This run uses the ASAP7 PDK with modified .lib files. The gates' delay, capacitance and power values were changed, so the results differ from those of the original ASAP7. The other PDK files (.lef, .gds, wire RC) are unchanged.

<file path="config.mk">
export PLATFORM = asap7
export DESIGN_NAME = gpio_input_filter_flat
export DESIGN_NICKNAME = d
export VERILOG_FILES = /design/src/rtl/gpio_input_filter_if.sv /design/src/rtl/gpio_input_filter.sv /design/src/flat_wrapper.sv
export SDC_FILE = /design/constraint.sdc
export NUM_CORES = 2
export LEC_CHECK = 0
export BUFFER_PORTS_ARGS = -buffer_cell BUFx2_ASAP7_75t_R
export CAP_MARGIN = 20
export CORE_MARGIN = 2.5
export CORE_UTILIZATION = 46
export CORNER = TC
export DETAILED_ROUTE_END_ITERATION = 8
export GPL_ROUTABILITY_DRIVEN = 0
export GPL_TIMING_DRIVEN = 0
export PLACE_DENSITY = 0.67
export SYNTH_ARGS = -nofsm -noshare
export SYNTH_HDL_FRONTEND = slang
export SYNTH_SLANG_ARGS = --single-unit
export TC_NLDM_LIB_FILES = /design/modified/asap7sc7p5t_AO_RVT_TT_nldm_211120.lib /design/modified/asap7sc7p5t_INVBUF_RVT_TT_nldm_220122.lib /design/modified/asap7sc7p5t_OA_RVT_TT_nldm_211120.lib /design/modified/asap7sc7p5t_SIMPLE_RVT_TT_nldm_211120.lib /design/modified/asap7sc7p5t_SEQ_RVT_TT_nldm_220123.lib
</file>
<file path="constraint.sdc">
# times in ps, capacitances in fF
create_clock -name sys_clk -period 540 [get_ports sys_clk]
set_clock_uncertainty 10 [all_clocks]
set_input_delay 0 -clock sys_clk [delete_from_list [all_inputs] [get_ports sys_clk]]
set_output_delay 0 -clock sys_clk [all_outputs]
set_load 1 [all_outputs]
</file>
<file path="src/rtl/gpio_input_filter_if.sv">
`default_nettype none
// =============================================================================
// gpio_input_filter_if : pin, configuration and status bundle of the GPIO
// input filter.  Revision: 1.0
// =============================================================================
interface gpio_input_filter_if #(
  parameter int NUM_GPIO = 32,
  parameter int CNT_W    = 16
);
  logic [NUM_GPIO-1:0] gpio_sync;
  logic [CNT_W-1:0]    filt_cycles;
  logic [NUM_GPIO-1:0] rise_en;
  logic [NUM_GPIO-1:0] fall_en;
  logic [NUM_GPIO-1:0] irq_mask;
  logic [NUM_GPIO-1:0] irq_clr;
  logic [NUM_GPIO-1:0] gpio_filt;
  logic [NUM_GPIO-1:0] irq_status;
  logic                irq;

  modport master (
    output gpio_sync, filt_cycles, rise_en, fall_en, irq_mask, irq_clr,
    input  gpio_filt, irq_status, irq
  );

  modport slave (
    input  gpio_sync, filt_cycles, rise_en, fall_en, irq_mask, irq_clr,
    output gpio_filt, irq_status, irq
  );
endinterface
`default_nettype wire

</file>
<file path="src/rtl/gpio_input_filter.sv">
`default_nettype none
// =============================================================================
// gpio_input_filter : per-pin glitch filter with sticky edge-event status
// and a masked level interrupt.  Revision: 1.0
// =============================================================================
module gpio_input_filter #(
  parameter int NUM_GPIO = 32,
  parameter int CNT_W    = 16
) (
  input  logic               sys_clk,
  input  logic               rst,
  gpio_input_filter_if.slave bus
);

  localparam logic [CNT_W-1:0] C_CNT_ONE = CNT_W'(1);

  logic [NUM_GPIO-1:0] filt_q,   filt_d;
  logic [NUM_GPIO-1:0] status_q, status_d;
  logic [CNT_W-1:0]    cnt_q [NUM_GPIO];
  logic [CNT_W-1:0]    cnt_d [NUM_GPIO];
  logic [CNT_W-1:0]    w_n_eff_m1;
  logic [NUM_GPIO-1:0] w_qualify;
  logic [NUM_GPIO-1:0] w_rise;
  logic [NUM_GPIO-1:0] w_fall;

  // A programmed length of 0 behaves as 1, so the threshold is clamped at 0.
  assign w_n_eff_m1 = (bus.filt_cycles == '0) ? '0 : (bus.filt_cycles - C_CNT_ONE);

  always_comb begin
    filt_d    = filt_q;
    w_qualify = '0;
    w_rise    = '0;
    w_fall    = '0;
    for (int i = 0; i < NUM_GPIO; i++) begin
      cnt_d[i] = cnt_q[i];
      if (bus.gpio_sync[i] == filt_q[i]) begin
        cnt_d[i] = '0;
      end else if (cnt_q[i] >= w_n_eff_m1) begin
        // >= so a length lowered mid-count qualifies on the next differing sample
        w_qualify[i] = 1'b1;
        filt_d[i]    = bus.gpio_sync[i];
        cnt_d[i]     = '0;
      end else begin
        cnt_d[i] = cnt_q[i] + C_CNT_ONE;
      end
      w_rise[i] = w_qualify[i] &  bus.gpio_sync[i];
      w_fall[i] = w_qualify[i] & ~bus.gpio_sync[i];
    end
    status_d = (status_q & ~bus.irq_clr) | (w_rise & bus.rise_en) | (w_fall & bus.fall_en);
  end

  always_ff @(posedge sys_clk) begin
    if (rst) begin
      filt_q   <= '0;
      status_q <= '0;
      for (int i = 0; i < NUM_GPIO; i++) begin
        cnt_q[i] <= '0;
      end
    end else begin
      filt_q   <= filt_d;
      status_q <= status_d;
      for (int i = 0; i < NUM_GPIO; i++) begin
        cnt_q[i] <= cnt_d[i];
      end
    end
  end

  assign bus.gpio_filt  = filt_q;
  assign bus.irq_status = status_q;
  assign bus.irq        = |(status_q & bus.irq_mask);

endmodule
`default_nettype wire
</file>
<file path="src/flat_wrapper.sv">
// flat-port wrapper written by rule: the top's interface ports become plain ports
module gpio_input_filter_flat 
#(
  parameter int NUM_GPIO = 32,
  parameter int CNT_W    = 16
)
  (sys_clk, rst, bus_gpio_sync, bus_filt_cycles, bus_rise_en, bus_fall_en, bus_irq_mask, bus_irq_clr, bus_gpio_filt, bus_irq_status, bus_irq);
  gpio_input_filter_if #(.NUM_GPIO(NUM_GPIO), .CNT_W(CNT_W)) bus_i ();
  input  logic sys_clk;
  input  logic rst;
  input wire logic [$bits(bus_i.gpio_sync)-1:0] bus_gpio_sync;
  input wire logic [$bits(bus_i.filt_cycles)-1:0] bus_filt_cycles;
  input wire logic [$bits(bus_i.rise_en)-1:0] bus_rise_en;
  input wire logic [$bits(bus_i.fall_en)-1:0] bus_fall_en;
  input wire logic [$bits(bus_i.irq_mask)-1:0] bus_irq_mask;
  input wire logic [$bits(bus_i.irq_clr)-1:0] bus_irq_clr;
  output wire logic [$bits(bus_i.gpio_filt)-1:0] bus_gpio_filt;
  output wire logic [$bits(bus_i.irq_status)-1:0] bus_irq_status;
  output wire logic [$bits(bus_i.irq)-1:0] bus_irq;
  assign bus_i.gpio_sync = bus_gpio_sync;
  assign bus_i.filt_cycles = bus_filt_cycles;
  assign bus_i.rise_en = bus_rise_en;
  assign bus_i.fall_en = bus_fall_en;
  assign bus_i.irq_mask = bus_irq_mask;
  assign bus_i.irq_clr = bus_irq_clr;
  assign bus_gpio_filt = bus_i.gpio_filt;
  assign bus_irq_status = bus_i.irq_status;
  assign bus_irq = bus_i.irq;
  gpio_input_filter #(.NUM_GPIO(NUM_GPIO), .CNT_W(CNT_W)) u_core (.sys_clk(sys_clk), .rst(rst), .bus(bus_i));
endmodule
</file>
<file path="asap7_excerpts/config.mk">
# Excerpt of asap7/config.mk
# The design's config.mk overrides what is set with ?=.
export DONT_USE_CELLS          = *x1p*_ASAP7* *xp*_ASAP7*
export DONT_USE_CELLS          += SDF* ICG*
export IO_PLACER_H             ?= M4
export IO_PLACER_V             ?= M5
export MIN_ROUTING_LAYER       ?= M2
export MIN_CLK_ROUTING_LAYER   ?= M4
export MAX_ROUTING_LAYER       ?= M7
</file>
<file path="asap7_excerpts/tech.lef">
# Excerpt of asap7/lef/asap7_tech_1x_201209.lef
LAYER M2
  TYPE ROUTING ;
  DIRECTION HORIZONTAL ;
  WIDTH 0.018 ;
  PITCH 0.045 0.036 ;
END M2
LAYER M3
  TYPE ROUTING ;
  DIRECTION VERTICAL ;
  PITCH 0.036 ;
  WIDTH 0.018 ;
END M3
LAYER M4
  TYPE ROUTING ;
  DIRECTION HORIZONTAL ;
  PITCH 0.048 ;
  WIDTH 0.024 ;
END M4
LAYER M5
  TYPE ROUTING ;
  DIRECTION VERTICAL ;
  PITCH 0.048 ;
  WIDTH 0.024 ;
END M5
LAYER M6
  TYPE ROUTING ;
  DIRECTION HORIZONTAL ;
  PITCH 0.064 ;
  WIDTH 0.032 ;
END M6
LAYER M7
  TYPE ROUTING ;
  DIRECTION VERTICAL ;
  PITCH 0.064 ;
  WIDTH 0.032 ;
  TYPE ROUTING ;
  DIRECTION VERTICAL ;
END M7
# Excerpt of asap7/lef/asap7sc7p5t_28_R_1x_220121a.lef
SITE asap7sc7p5t
  CLASS CORE ;
  SIZE 0.054 BY 0.270 ;
END asap7sc7p5t
</file>
<file path="asap7_excerpts/setRC.tcl">
# Excerpt of asap7/setRC.tcl
# kohm/um and fF/um, for estimates until the routed wires are extracted.
set_layer_rc -layer M2 -resistance 4.62311E-02 -capacitance 1.84542E-01
set_layer_rc -layer M3 -resistance 3.63251E-02 -capacitance 1.53955E-01
set_layer_rc -layer M4 -resistance 2.03083E-02 -capacitance 1.89434E-01
set_layer_rc -layer M5 -resistance 1.93005E-02 -capacitance 1.71593E-01
set_layer_rc -layer M6 -resistance 1.18619E-02 -capacitance 1.76146E-01
set_layer_rc -layer M7 -resistance 1.25311E-02 -capacitance 1.47030E-01
set_wire_rc -signal -resistance 3.23151E-02 -capacitance 1.73323E-01
set_wire_rc -clock -resistance 5.13971E-02 -capacitance 1.44549E-01
</file>
<file path="asap7_excerpts/modified/cells.lib">
/* modified .lib (not the original values) */
/* Excerpt of the modified library that the flow read. It holds, for a selection of cell families,
   the type with the most instances after synthesis. It also covers part of the worst setup path
   after synthesis. Delay tables are given for some arcs of that path, cut to the rows and columns
   near its slews and loads. Where several tables fit an arc's edges, the slowest sets its delay;
   tables that set no delay on this path are left out. Further tables are examples, with their first
   few index points only. All files have the units and conditions of the first. Other cells,
   attributes and tables are omitted. */
/* /design/modified/asap7sc7p5t_AO_RVT_TT_nldm_211120.lib (modified) */
library (asap7sc7p5t_AO_RVT_TT_nldm_211120) {
  delay_model : table_lookup;
  capacitive_load_unit (1,ff);
  leakage_power_unit : "1pW";
  time_unit : "1ps";
  voltage_unit : "1V";
  nom_voltage : 0.7;
  lu_table_template (delay_template_7x7_x1) {
    variable_1 : input_net_transition;
    variable_2 : total_output_net_capacitance;
  }
  cell (AO221x1_ASAP7_75t_R) {
    area : 0.1458;
    leakage_power () {
      value : 141.605;
    }
    pin (Y) {
      direction : output;
      function : "(A1 * A2) + (B1 * B2) + (C)";
    }
    pin (A1) {
      direction : input;
      capacitance : 0.424719;
    }
    pin (A2) {
      direction : input;
      capacitance : 0.393845;
    }
    pin (B1) {
      direction : input;
      capacitance : 0.466052;
    }
    pin (B2) {
      direction : input;
      capacitance : 0.436459;
    }
    pin (C) {
      direction : input;
      capacitance : 0.433492;
    }
  }
  cell (AOI211x1_ASAP7_75t_R) {
    area : 0.17496;
    pin (Y) {
      direction : output;
      function : "(!A1 * !B * !C) + (!A2 * !B * !C)";
      timing () {
        related_pin : "A2";
        timing_sense : negative_unate;
        timing_type : combinational;
        cell_fall (delay_template_7x7_x1) {
          index_1 ("20, 40, 80");
          index_2 ("2.88, 5.76");
          values ( \
            "36.9987, 55.8515", \
            "44.6229, 63.7235", \
            "58.3392, 79.3302" \
          );
        }
      }
    }
    pin (A1) {
      direction : input;
      capacitance : 0.739217;
    }
    pin (A2) {
      direction : input;
      capacitance : 0.814552;
    }
    pin (B) {
      direction : input;
      capacitance : 0.792605;
    }
    pin (C) {
      direction : input;
      capacitance : 0.867771;
    }
  }
}
/* /design/modified/asap7sc7p5t_INVBUF_RVT_TT_nldm_220122.lib (modified) */
library (asap7sc7p5t_INVBUF_RVT_TT_nldm_211120) {
  lu_table_template (delay_template_7x7_x1) {
    variable_1 : input_net_transition;
    variable_2 : total_output_net_capacitance;
  }
  cell (BUFx2_ASAP7_75t_R) {
    area : 0.0729;
    leakage_power () {
      value : 192.361;
    }
    pin (Y) {
      direction : output;
      function : "A";
      timing () {
        related_pin : "A";
        timing_sense : positive_unate;
        timing_type : combinational;
        cell_fall (delay_template_7x7_x1) {
          index_1 ("5, 10");
          index_2 ("2.88, 5.76");
          values ( \
            "27.1123, 33.7434", \
            "29.2631, 35.895" \
          );
        }
      }
    }
    pin (A) {
      direction : input;
      capacitance : 0.464823;
    }
  }
  cell (INVx1_ASAP7_75t_R) {
    area : 0.04374;
    leakage_power () {
      value : 45.5313;
    }
    pin (Y) {
      direction : output;
      function : "!A";
      timing () {
        related_pin : "A";
        timing_sense : negative_unate;
        timing_type : combinational;
        cell_rise (delay_template_7x7_x1) {
          index_1 ("5, 10, 20");
          index_2 ("0.72, 1.44");
          values ( \
            "5.52572, 7.873", \
            "6.95949, 9.29272", \
            "9.27456, 12.2149" \
          );
        }
      }
    }
    pin (A) {
      direction : input;
      capacitance : 0.638526;
    }
  }
}
/* /design/modified/asap7sc7p5t_OA_RVT_TT_nldm_211120.lib (modified) */
library (asap7sc7p5t_OA_RVT_TT_nldm_211120) {
  lu_table_template (delay_template_7x7_x1) {
    variable_1 : input_net_transition;
    variable_2 : total_output_net_capacitance;
  }
  cell (OA31x2_ASAP7_75t_R) {
    area : 0.2187;
    pin (Y) {
      direction : output;
      function : "(A1 * B1) + (A2 * B1) + (A3 * B1)";
      timing () {
        related_pin : "A1";
        timing_sense : positive_unate;
        timing_type : combinational;
        cell_fall (delay_template_7x7_x1) {
          index_1 ("10, 20, 40");
          index_2 ("1.44, 2.88");
          values ( \
            "28.3525, 32.2855", \
            "30.6069, 34.5281", \
            "34.4202, 38.4219" \
          );
        }
      }
    }
    pin (A1) {
      direction : input;
      capacitance : 0.714222;
    }
    pin (A2) {
      direction : input;
      capacitance : 0.717917;
    }
    pin (A3) {
      direction : input;
      capacitance : 0.861548;
    }
    pin (B1) {
      direction : input;
      capacitance : 0.406458;
    }
  }
  cell (OAI21x1_ASAP7_75t_R) {
    area : 0.11664;
    leakage_power () {
      value : 135.882;
    }
    pin (Y) {
      direction : output;
      function : "(!A1 * !A2) + (!B)";
    }
    pin (A1) {
      direction : input;
      capacitance : 0.901044;
    }
    pin (A2) {
      direction : input;
      capacitance : 0.771523;
    }
    pin (B) {
      direction : input;
      capacitance : 1.01306;
    }
  }
}
/* /design/modified/asap7sc7p5t_SIMPLE_RVT_TT_nldm_211120.lib (modified) */
library (asap7sc7p5t_SIMPLE_RVT_TT_nldm_211120) {
  lu_table_template (delay_template_7x7_x1) {
    variable_1 : input_net_transition;
    variable_2 : total_output_net_capacitance;
  }
  power_lut_template (power_template_7x7_x1) {
    variable_1 : input_transition_time;
    variable_2 : total_output_net_capacitance;
  }
  cell (AND3x1_ASAP7_75t_R) {
    area : 0.08748;
    leakage_power () {
      value : 111.844;
    }
    pin (Y) {
      direction : output;
      function : "(A * B * C)";
    }
    pin (A) {
      direction : input;
      capacitance : 0.507189;
    }
    pin (B) {
      direction : input;
      capacitance : 0.475593;
    }
    pin (C) {
      direction : input;
      capacitance : 0.474969;
    }
  }
  cell (AND4x1_ASAP7_75t_R) {
    area : 0.10206;
    pin (Y) {
      direction : output;
      function : "(A * B * C * D)";
      timing () {
        related_pin : "D";
        timing_sense : positive_unate;
        timing_type : combinational;
        cell_rise (delay_template_7x7_x1) {
          index_1 ("5, 10");
          index_2 ("0.72, 1.44, 2.88");
          values ( \
            "38.1693, 43.5362, 52.5487", \
            "39.341, 44.7074, 53.7129" \
          );
        }
      }
    }
    pin (A) {
      direction : input;
      capacitance : 0.511373;
    }
    pin (B) {
      direction : input;
      capacitance : 0.475168;
    }
    pin (C) {
      direction : input;
      capacitance : 0.472401;
    }
    pin (D) {
      direction : input;
      capacitance : 0.48829;
    }
  }
  cell (MAJx2_ASAP7_75t_R) {
    area : 0.13122;
    leakage_power () {
      value : 234.003;
    }
    pin (Y) {
      direction : output;
      function : "(A * B) + (A * C) + (B * C)";
      timing () {
        related_pin : "A";
        timing_sense : positive_unate;
        timing_type : combinational;
        cell_rise (delay_template_7x7_x1) {
          index_1 ("5, 10");
          index_2 ("1.44, 2.88, 5.76");
          values ( \
            "26.6039, 31.3247, 39.3402", \
            "28.4149, 33.1263, 41.1414" \
          );
        }
      }
    }
    pin (A) {
      direction : input;
      capacitance : 0.633475;
    }
    pin (B) {
      direction : input;
      capacitance : 1.19537;
    }
    pin (C) {
      direction : input;
      capacitance : 1.01655;
    }
  }
  cell (NAND2x1_ASAP7_75t_R) {
    area : 0.08748;
    leakage_power () {
      value : 95.7973;
    }
    pin (Y) {
      direction : output;
      function : "(!A) + (!B)";
      timing () {
        related_pin : "A";
        timing_sense : negative_unate;
        timing_type : combinational;
        cell_rise (delay_template_7x7_x1) {
          index_1 ("5, 10");
          index_2 ("0.72, 1.44, 2.88");
          values ( \
            "12.7638, 16.4098, 23.521", \
            "14.8738, 18.6394, 25.7269" \
          );
        }
      }
      internal_power () {
        related_pin : "B";
        rise_power (power_template_7x7_x1) {
          index_1 ("5, 10");
          index_2 ("0.72, 1.44, 2.88");
          values ( \
            "0.316049, 0.328621, 0.338804", \
            "0.303615, 0.313465, 0.324859" \
          );
        }
      }
    }
    pin (A) {
      direction : input;
      capacitance : 1.04959;
    }
    pin (B) {
      direction : input;
      capacitance : 1.04975;
    }
  }
  cell (NOR2x1_ASAP7_75t_R) {
    area : 0.08748;
    leakage_power () {
      value : 93.5516;
    }
    pin (Y) {
      direction : output;
      function : "(!A * !B)";
      timing () {
        related_pin : "A";
        timing_sense : negative_unate;
        timing_type : combinational;
        cell_rise (delay_template_7x7_x1) {
          index_1 ("5, 10, 20");
          index_2 ("0.72, 1.44, 2.88");
          values ( \
            "8.07165, 10.5117, 15.3186", \
            "9.37932, 11.8386, 16.6705", \
            "11.4555, 14.1921, 19.0499" \
          );
        }
      }
    }
    pin (A) {
      direction : input;
      capacitance : 1.14155;
    }
    pin (B) {
      direction : input;
      capacitance : 1.15959;
    }
  }
  cell (OR3x1_ASAP7_75t_R) {
    area : 0.08748;
    leakage_power () {
      value : 68.1627;
    }
    pin (Y) {
      direction : output;
      function : "(A) + (B) + (C)";
    }
    pin (A) {
      direction : input;
      capacitance : 0.567849;
    }
    pin (B) {
      direction : input;
      capacitance : 0.53094;
    }
    pin (C) {
      direction : input;
      capacitance : 0.531214;
    }
  }
  cell (OR4x2_ASAP7_75t_R) {
    area : 0.11664;
    pin (Y) {
      direction : output;
      function : "(A) + (B) + (C) + (D)";
      timing () {
        related_pin : "B";
        timing_sense : positive_unate;
        timing_type : combinational;
        cell_fall (delay_template_7x7_x1) {
          index_1 ("10, 20, 40");
          index_2 ("2.88, 5.76, 11.52");
          values ( \
            "52.309, 60.2137, 73.0629", \
            "54.6036, 62.5302, 75.3796", \
            "59.6388, 67.5982, 80.4413" \
          );
        }
      }
    }
    pin (A) {
      direction : input;
      capacitance : 0.570482;
    }
    pin (B) {
      direction : input;
      capacitance : 0.529514;
    }
    pin (C) {
      direction : input;
      capacitance : 0.526391;
    }
    pin (D) {
      direction : input;
      capacitance : 0.543108;
    }
  }
  cell (XNOR2x2_ASAP7_75t_R) {
    area : 0.16038;
    leakage_power () {
      value : 238.902;
    }
    pin (Y) {
      direction : output;
      function : "(A * B) + (!A * !B)";
      internal_power () {
        related_pin : "B";
        when : "!A";
        rise_power (power_template_7x7_x1) {
          index_1 ("5, 10");
          index_2 ("1.44, 2.88, 5.76");
          values ( \
            "0.543557, 0.552257, 0.560806", \
            "0.539163, 0.547502, 0.555738" \
          );
        }
      }
    }
    pin (A) {
      direction : input;
      capacitance : 0.778124;
    }
    pin (B) {
      direction : input;
      capacitance : 0.752278;
    }
  }
  cell (XOR2x2_ASAP7_75t_R) {
    area : 0.16038;
    pin (Y) {
      direction : output;
      function : "(A * !B) + (!A * B)";
      timing () {
        related_pin : "B";
        timing_sense : negative_unate;
        timing_type : combinational;
        when : "A";
        cell_rise (delay_template_7x7_x1) {
          index_1 ("20, 40");
          index_2 ("1.44, 2.88");
          values ( \
            "30.1915, 33.2236", \
            "34.8926, 37.9773" \
          );
        }
      }
    }
    pin (A) {
      direction : input;
      capacitance : 0.73667;
    }
    pin (B) {
      direction : input;
      capacitance : 0.777625;
    }
  }
}
/* /design/modified/asap7sc7p5t_SEQ_RVT_TT_nldm_220123.lib (modified) */
library (asap7sc7p5t_SEQ_RVT_TT_nldm_220123) {
  lu_table_template (delay_template_7x7) {
    variable_1 : input_net_transition;
    variable_2 : total_output_net_capacitance;
  }
  power_lut_template (passive_power_template_7x1) {
    variable_1 : input_transition_time;
  }
  cell (DFFHQNx1_ASAP7_75t_R) {
    area : 0.2916;
    leakage_power () {
      value : 312.442;
    }
    pin (QN) {
      direction : output;
      function : "IQN";
      timing () {
        related_pin : "CLK";
        timing_sense : non_unate;
        timing_type : rising_edge;
        cell_rise (delay_template_7x7) {
          index_1 ("5, 10, 20");
          index_2 ("0.72, 1.44, 2.88");
          values ( \
            "38.4462, 42.442, 48.9498", \
            "39.8613, 43.8616, 50.3708", \
            "42.5331, 46.5345, 53.043" \
          );
        }
      }
    }
    pin (CLK) {
      direction : input;
      capacitance : 0.389284;
      internal_power () {
        when : "(!D * !QN)";
        fall_power (passive_power_template_7x1) {
          index_1 ("5, 10");
          values ( \
            "0.877971, 0.87272" \
          );
        }
      }
    }
    pin (D) {
      direction : input;
      capacitance : 0.458234;
    }
    ff (IQN,IQNN) {
      clocked_on : "CLK";
      next_state : "!D";
    }
  }
}
</file>
The following results are with the modified .lib, not the original.
## Cells and area after synthesis, for the excerpt's cell types

Instances and area:

| cell type | count | area (µm²) |
|---|---|---|
| DFFHQNx1 | 576 | 167.962 |
| NAND2x1 | 340 | 29.743 |
| AND3x1 | 289 | 25.282 |
| OR3x1 | 288 | 25.194 |
| XNOR2x2 | 259 | 41.538 |
| BUFx2 | 231 | 16.840 |
| OAI21x1 | 202 | 23.561 |
| NOR2x1 | 190 | 16.621 |
| XOR2x2 | 178 | 28.548 |
| INVx1 | 149 | 6.517 |
| MAJx2 | 78 | 10.235 |
| AO221x1 | 42 | 6.124 |
| AOI211x1 | 32 | 5.599 |
| AND4x1 | 31 | 3.164 |
| OA31x2 | 4 | 0.875 |
| OR4x2 | 1 | 0.117 |
| other types (31) | 1271 | 149.810 |
| all cells | 4161 | 557.729 |

## Cell delays on the worst setup path before layout

OpenSTA, ideal clock, no wires.

- Path kind: input-to-reg
- Input arrival: 0.0 ps

Arcs:

| cell type | pins | edge in and out | slew at the input (ps) | load capacitance (fF) | arc delay (ps) |
|---|---|---|---|---|---|
| BUFx2 | A -> Y | fall -> fall | 0.0 | 4.22 | 28.0 |
| OR4x2 | B -> Y | fall -> fall | 23.5 | 4.68 | 60.4 |
| BUFx6f | A -> Y | fall -> fall | 30.9 | 8.93 | 36.5 |
| OA31x2 | A1 -> Y | fall -> fall | 19.4 | 0.96 | 29.2 |
| AO21x1 | B -> Y | fall -> fall | 13.0 | 0.55 | 25.4 |
| BUFx3 | A -> Y | fall -> fall | 10.3 | 5.87 | 30.9 |
| BUFx3 | A -> Y | fall -> fall | 22.3 | 6.66 | 37.5 |
| BUFx3 | A -> Y | fall -> fall | 24.7 | 7.35 | 39.4 |
| XOR2x2 | B -> Y | fall -> rise | 26.6 | 1.48 | 31.8 |
| OA21x2 | B -> Y | rise -> rise | 10.5 | 0.49 | 22.9 |
| AND4x1 | D -> Y | rise -> rise | 9.7 | 2.43 | 50.8 |
| AOI211x1 | A2 -> Y | rise -> fall | 37.9 | 3.59 | 48.5 |
| BUFx3 | A -> Y | fall -> fall | 67.0 | 6.83 | 52.6 |
| AND2x4 | A -> Y | fall -> fall | 27.2 | 0.46 | 31.7 |

- Data arrival time: 525.7 ps
- Required time: 525.4 ps
- Slack: -0.3 ps

The following results are with the modified .lib, not the original.
==> results summary <==
The placed cell area is 584.2 sq um. The first global-routing pass estimated 22880 microns of wire. Including well taps, the total number of placed cells is around 4700. The critical path class is in2reg. The M3 routed wirelength came out at 7886 microns. After detailed routing, the average wire length per cell comes to 3.117 microns. After layout, the worst setup slack is -2.351 ps.

The number of instances in the synthesized netlist came out at approximately 4200. Clock latency on the worst-skew pair, taken at its later pin, is 122 ps. The sequential fraction of the synthesis area is 0.3012. The final reports fail on setup timing. The area of the die is 0.001586 sq mm. The combined flip-flop and latch cell area came out at ~170 sq um.

The reported max-cap violation count came out at 0. In the routed design, unresolved DRC markers number 0. TritonCTS built the clock tree. For the pin with the worst max-slew slack, the measured transition is 170.5 ps.

The pre-antenna-repair detailed-routing pass consisted of 4 iterations. The peak ir drop on the vdd network is 0.002745 V. The number of max-slew violations in the final report is 0. The count of cell types in the netlist is 47. The ratio of cells with drive above 1 in the final layout came out at 0.4956. The library cell occupying the most area in the post-synthesis netlist is DFFHQNx1_ASAP7_75t_R.

The post-synthesis instance area came out at 557.7 sq um. The area fraction of the dominant cell type after synthesis came out at 0.3012. The clock period minus final worst setup slack is 542.4 ps. The detailed-routing wirelength on M2 came out at 6053 microns.

The count of placed standard cells in the final layout, fillers left out is 5222. Setup repair after global routing left no endpoint under its margin. Power spread over the standard cell area amounts to 5674 mW/mm^2.

The height of the die is 39.82 microns. For this design, the sink count on the clock tree is 576. When the netlist entered floorplanning its net count stood at 4339.

Yosys instantiated no cell more often than DFFHQNx1_ASAP7_75t_R. The detailed router's first-iteration violation count is about 1000. In this run the static leakage power is 706.7 nW.

Counting the fill cells in the layout gives 5972. For this block, the routed nets add up to 16280 microns of wire. The number of routed nets with antenna violations is 0. The via count of the first global-routing pass came out at roughly 38000.

The M4 routed wirelength came out at 1786 microns. The number of I/O pins came out at 243. The placeable core region came out at 0.001202 sq mm. The maximum net fanout on the critical path is 10.

The post-route standard cell area excluding fillers came out at 631.0 sq um. The worst setup path is launched from an input port. The post-CTS clock slew at the launch and capture registers of the worst setup and hold paths came out at ~19 ps.

Timing would allow up to roughly 1800 MHz. The final count of hold timing violations is 0. At the worst endpoint, the required time is 634 ps. STA classifies the critical path endpoint as a flop.

In this run, CTS created clock tree buffers numbering 36. The net total in the final layout is ~5000. The largest net degree at the start of global routing is 23. The die width came out at between 30 and 40 microns.

In the final layout, the multi-input gates occupy 356.6 sq um. The run finished, with violations left. The total of warnings raised by yosys is 1.

The final period utilization came out at 1.004. The number of failing setup endpoints in the final timing report is 1. OpenSTA, run right after detailed placement, puts the worst setup slack at -126.1 ps. The maximum root-to-sink buffer count came out at 3. Compared with the post-synthesis result, the final layout area differs by 13.14%. Dividing the detail-routed via count by the number of cells gives a little over 8.

The tightest min-delay check is of the in2reg type. The total congestion overflow came out at 0. The mean cell area of the mapped netlist is 0.1340 sq um. After synthesis, the share of flip-flops with an asynchronous set or reset is 0. Ranked by total cell area, the synthesized netlist is headed by DFFHQNx1_ASAP7_75t_R 30%, XNOR2x2_ASAP7_75t_R 7.4%, NAND2x1_ASAP7_75t_R 5.3%, XOR2x2_ASAP7_75t_R 5.1%, AND3x1_ASAP7_75t_R 4.5%. The total number of vias came out at 43270.

Synthesis inferred 576 register bits. For this run, the total global-route usage over all layers was measured as 0.1182. The number of placement rows is approximately 130.

The number of levels the H-tree was split into came out at 2. The commonest cells after synthesis are 576 x DFFHQNx1_ASAP7_75t_R, 340 x NAND2x1_ASAP7_75t_R, 289 x AND3x1_ASAP7_75t_R. The tree is rooted in a BUFx8_ASAP7_75t_R. The worst pin sits at a relative slew slack of 0.4671.

The starting density of the core is 0.4641. For the worst setup path, the data arrival time is roughly 640 ps. The antenna cell count came out at 0.

The core utilization of the finished layout came out at 0.5250. The number of port buffers is 235. For this run, the leading register cell type out of synthesis is DFFHQNx1_ASAP7_75t_R. Once detailed placement completed, the half-perimeter wirelength came to 11780 microns.
critical path, cell delays in order:
cell and delay [ps]:
BUFx2_ASAP7_75t_R 29, OR4x1_ASAP7_75t_R 43, BUFx3_ASAP7_75t_R 34, OR2x2_ASAP7_75t_R 31
BUFx6f_ASAP7_75t_R 26, OR2x2_ASAP7_75t_R 27, BUFx6f_ASAP7_75t_R 29, NAND2x2_ASAP7_75t_R 48
BUFx3_ASAP7_75t_R 67, MAJx2_ASAP7_75t_R 47, AO221x1_ASAP7_75t_R 24, AND5x1_ASAP7_75t_R 77
OA21x2_ASAP7_75t_R 42, BUFx2_ASAP7_75t_R 24, OA21x2_ASAP7_75t_R 23, BUFx2_ASAP7_75t_R 22
BUFx2_ASAP7_75t_R 21
power by group:
part           switching [mW]  internal (mW)  total (mW)
clock network           0.425          0.768        1.19
registers              0.0117           1.94        1.95
logic                   0.197          0.239       0.437
total                   0.634           2.95        3.58
worst paths after layout:
check	to	start	slack, ps	depth (start not counted)
worst max-delay path	u_core.bus.irq_status[14]	bus_filt_cycles[14]	-2	17
worst min-delay path	u_core.bus.irq_status[28]	bus_irq_clr[28]	11	8
worst max register to register	u_core.bus.irq_status[14]	u_core.cnt_q[0][226]	92	11
worst min register to register	u_core.cnt_q[1][255]	u_core.cnt_q[1][255]	47	2
registers in the layout (all words and copies together) (netlist names):
name / cells
u_core.cnt_q: 512
u_core.bus.gpio_filt: 32
u_core.bus.irq_status: 32
repair_timing:
item	4_1_cts	5_1_grt
setup endpoints to repair	5	163
setup buffers	0	2
gates resized for setup	1	9
pin swaps	0	1
hold buffers	440	0
hold endpoints to repair	448	0
final cells by class:
type	instances	area share
buffer	322	0.04256
sequential	576	0.2662
tap	321	0.01483
clock buffer	49	0.02112
clock inverter	15	0.001687
timing repair buffer	677	0.07826
multi-input combinational	3113	0.5650
inverter	149	0.01033
routing by layer:
layer / part of all wire / track usage
M7: 0 / 0
M6: 0.00037 / 0.0002705
M5: 0.033 / 0.02677
M4: 0.11 / 0.03537
M3: 0.48 / 0.2438
M2: 0.37 / 0.2670
per-stage QoR:
step	setup TNS, ps	power, mW	hold WS, ps
CTS	0	3.579	0.1891
detailed placement	-45893	2.410	22.56
finish	-2.351	3.581	11.12
global placement	-45876	2.408	22.59
floorplan	0	2.306	1.329
global route	0	3.629	3.810
cells by family after synthesis:
logic type,share of synthesized area
xor gates and xnor gates,0.1257
DFF,0.3012
buffers and inverters,0.05976
and+or+nand+nor,0.2755
adders and majority gates,0.01835
AOI/OAI and AO/OA,0.2196
layout by cell type, fill, tap and decap left out, types with 16 or more instances in the layout:
master and n:
BUFx2_ASAP7_75t_R 899, DFFHQNx1_ASAP7_75t_R 576, NAND2x1_ASAP7_75t_R 338, AND3x1_ASAP7_75t_R 289
OR3x1_ASAP7_75t_R 288, XNOR2x2_ASAP7_75t_R 259, OAI21x1_ASAP7_75t_R 202, NOR2x1_ASAP7_75t_R 190
XOR2x2_ASAP7_75t_R 178, AND2x2_ASAP7_75t_R 171, OR2x2_ASAP7_75t_R 156, INVx1_ASAP7_75t_R 149
OA21x2_ASAP7_75t_R 147, OA211x2_ASAP7_75t_R 122, MAJx2_ASAP7_75t_R 78, BUFx3_ASAP7_75t_R 71
OAI22x1_ASAP7_75t_R 62, AND2x4_ASAP7_75t_R 60, OA22x2_ASAP7_75t_R 59, AND3x2_ASAP7_75t_R 56
AO221x1_ASAP7_75t_R 42, AOI22x1_ASAP7_75t_R 41, AO21x1_ASAP7_75t_R 40, AO211x2_ASAP7_75t_R 37
AO32x1_ASAP7_75t_R 34, BUFx16f_ASAP7_75t_R 34, OR4x1_ASAP7_75t_R 32, AOI211x1_ASAP7_75t_R 32
AO22x1_ASAP7_75t_R 31, AND4x1_ASAP7_75t_R 31, AOI221x1_ASAP7_75t_R 31, OR5x1_ASAP7_75t_R 28
AND5x1_ASAP7_75t_R 16
Power figures use the tool's default switching activity.
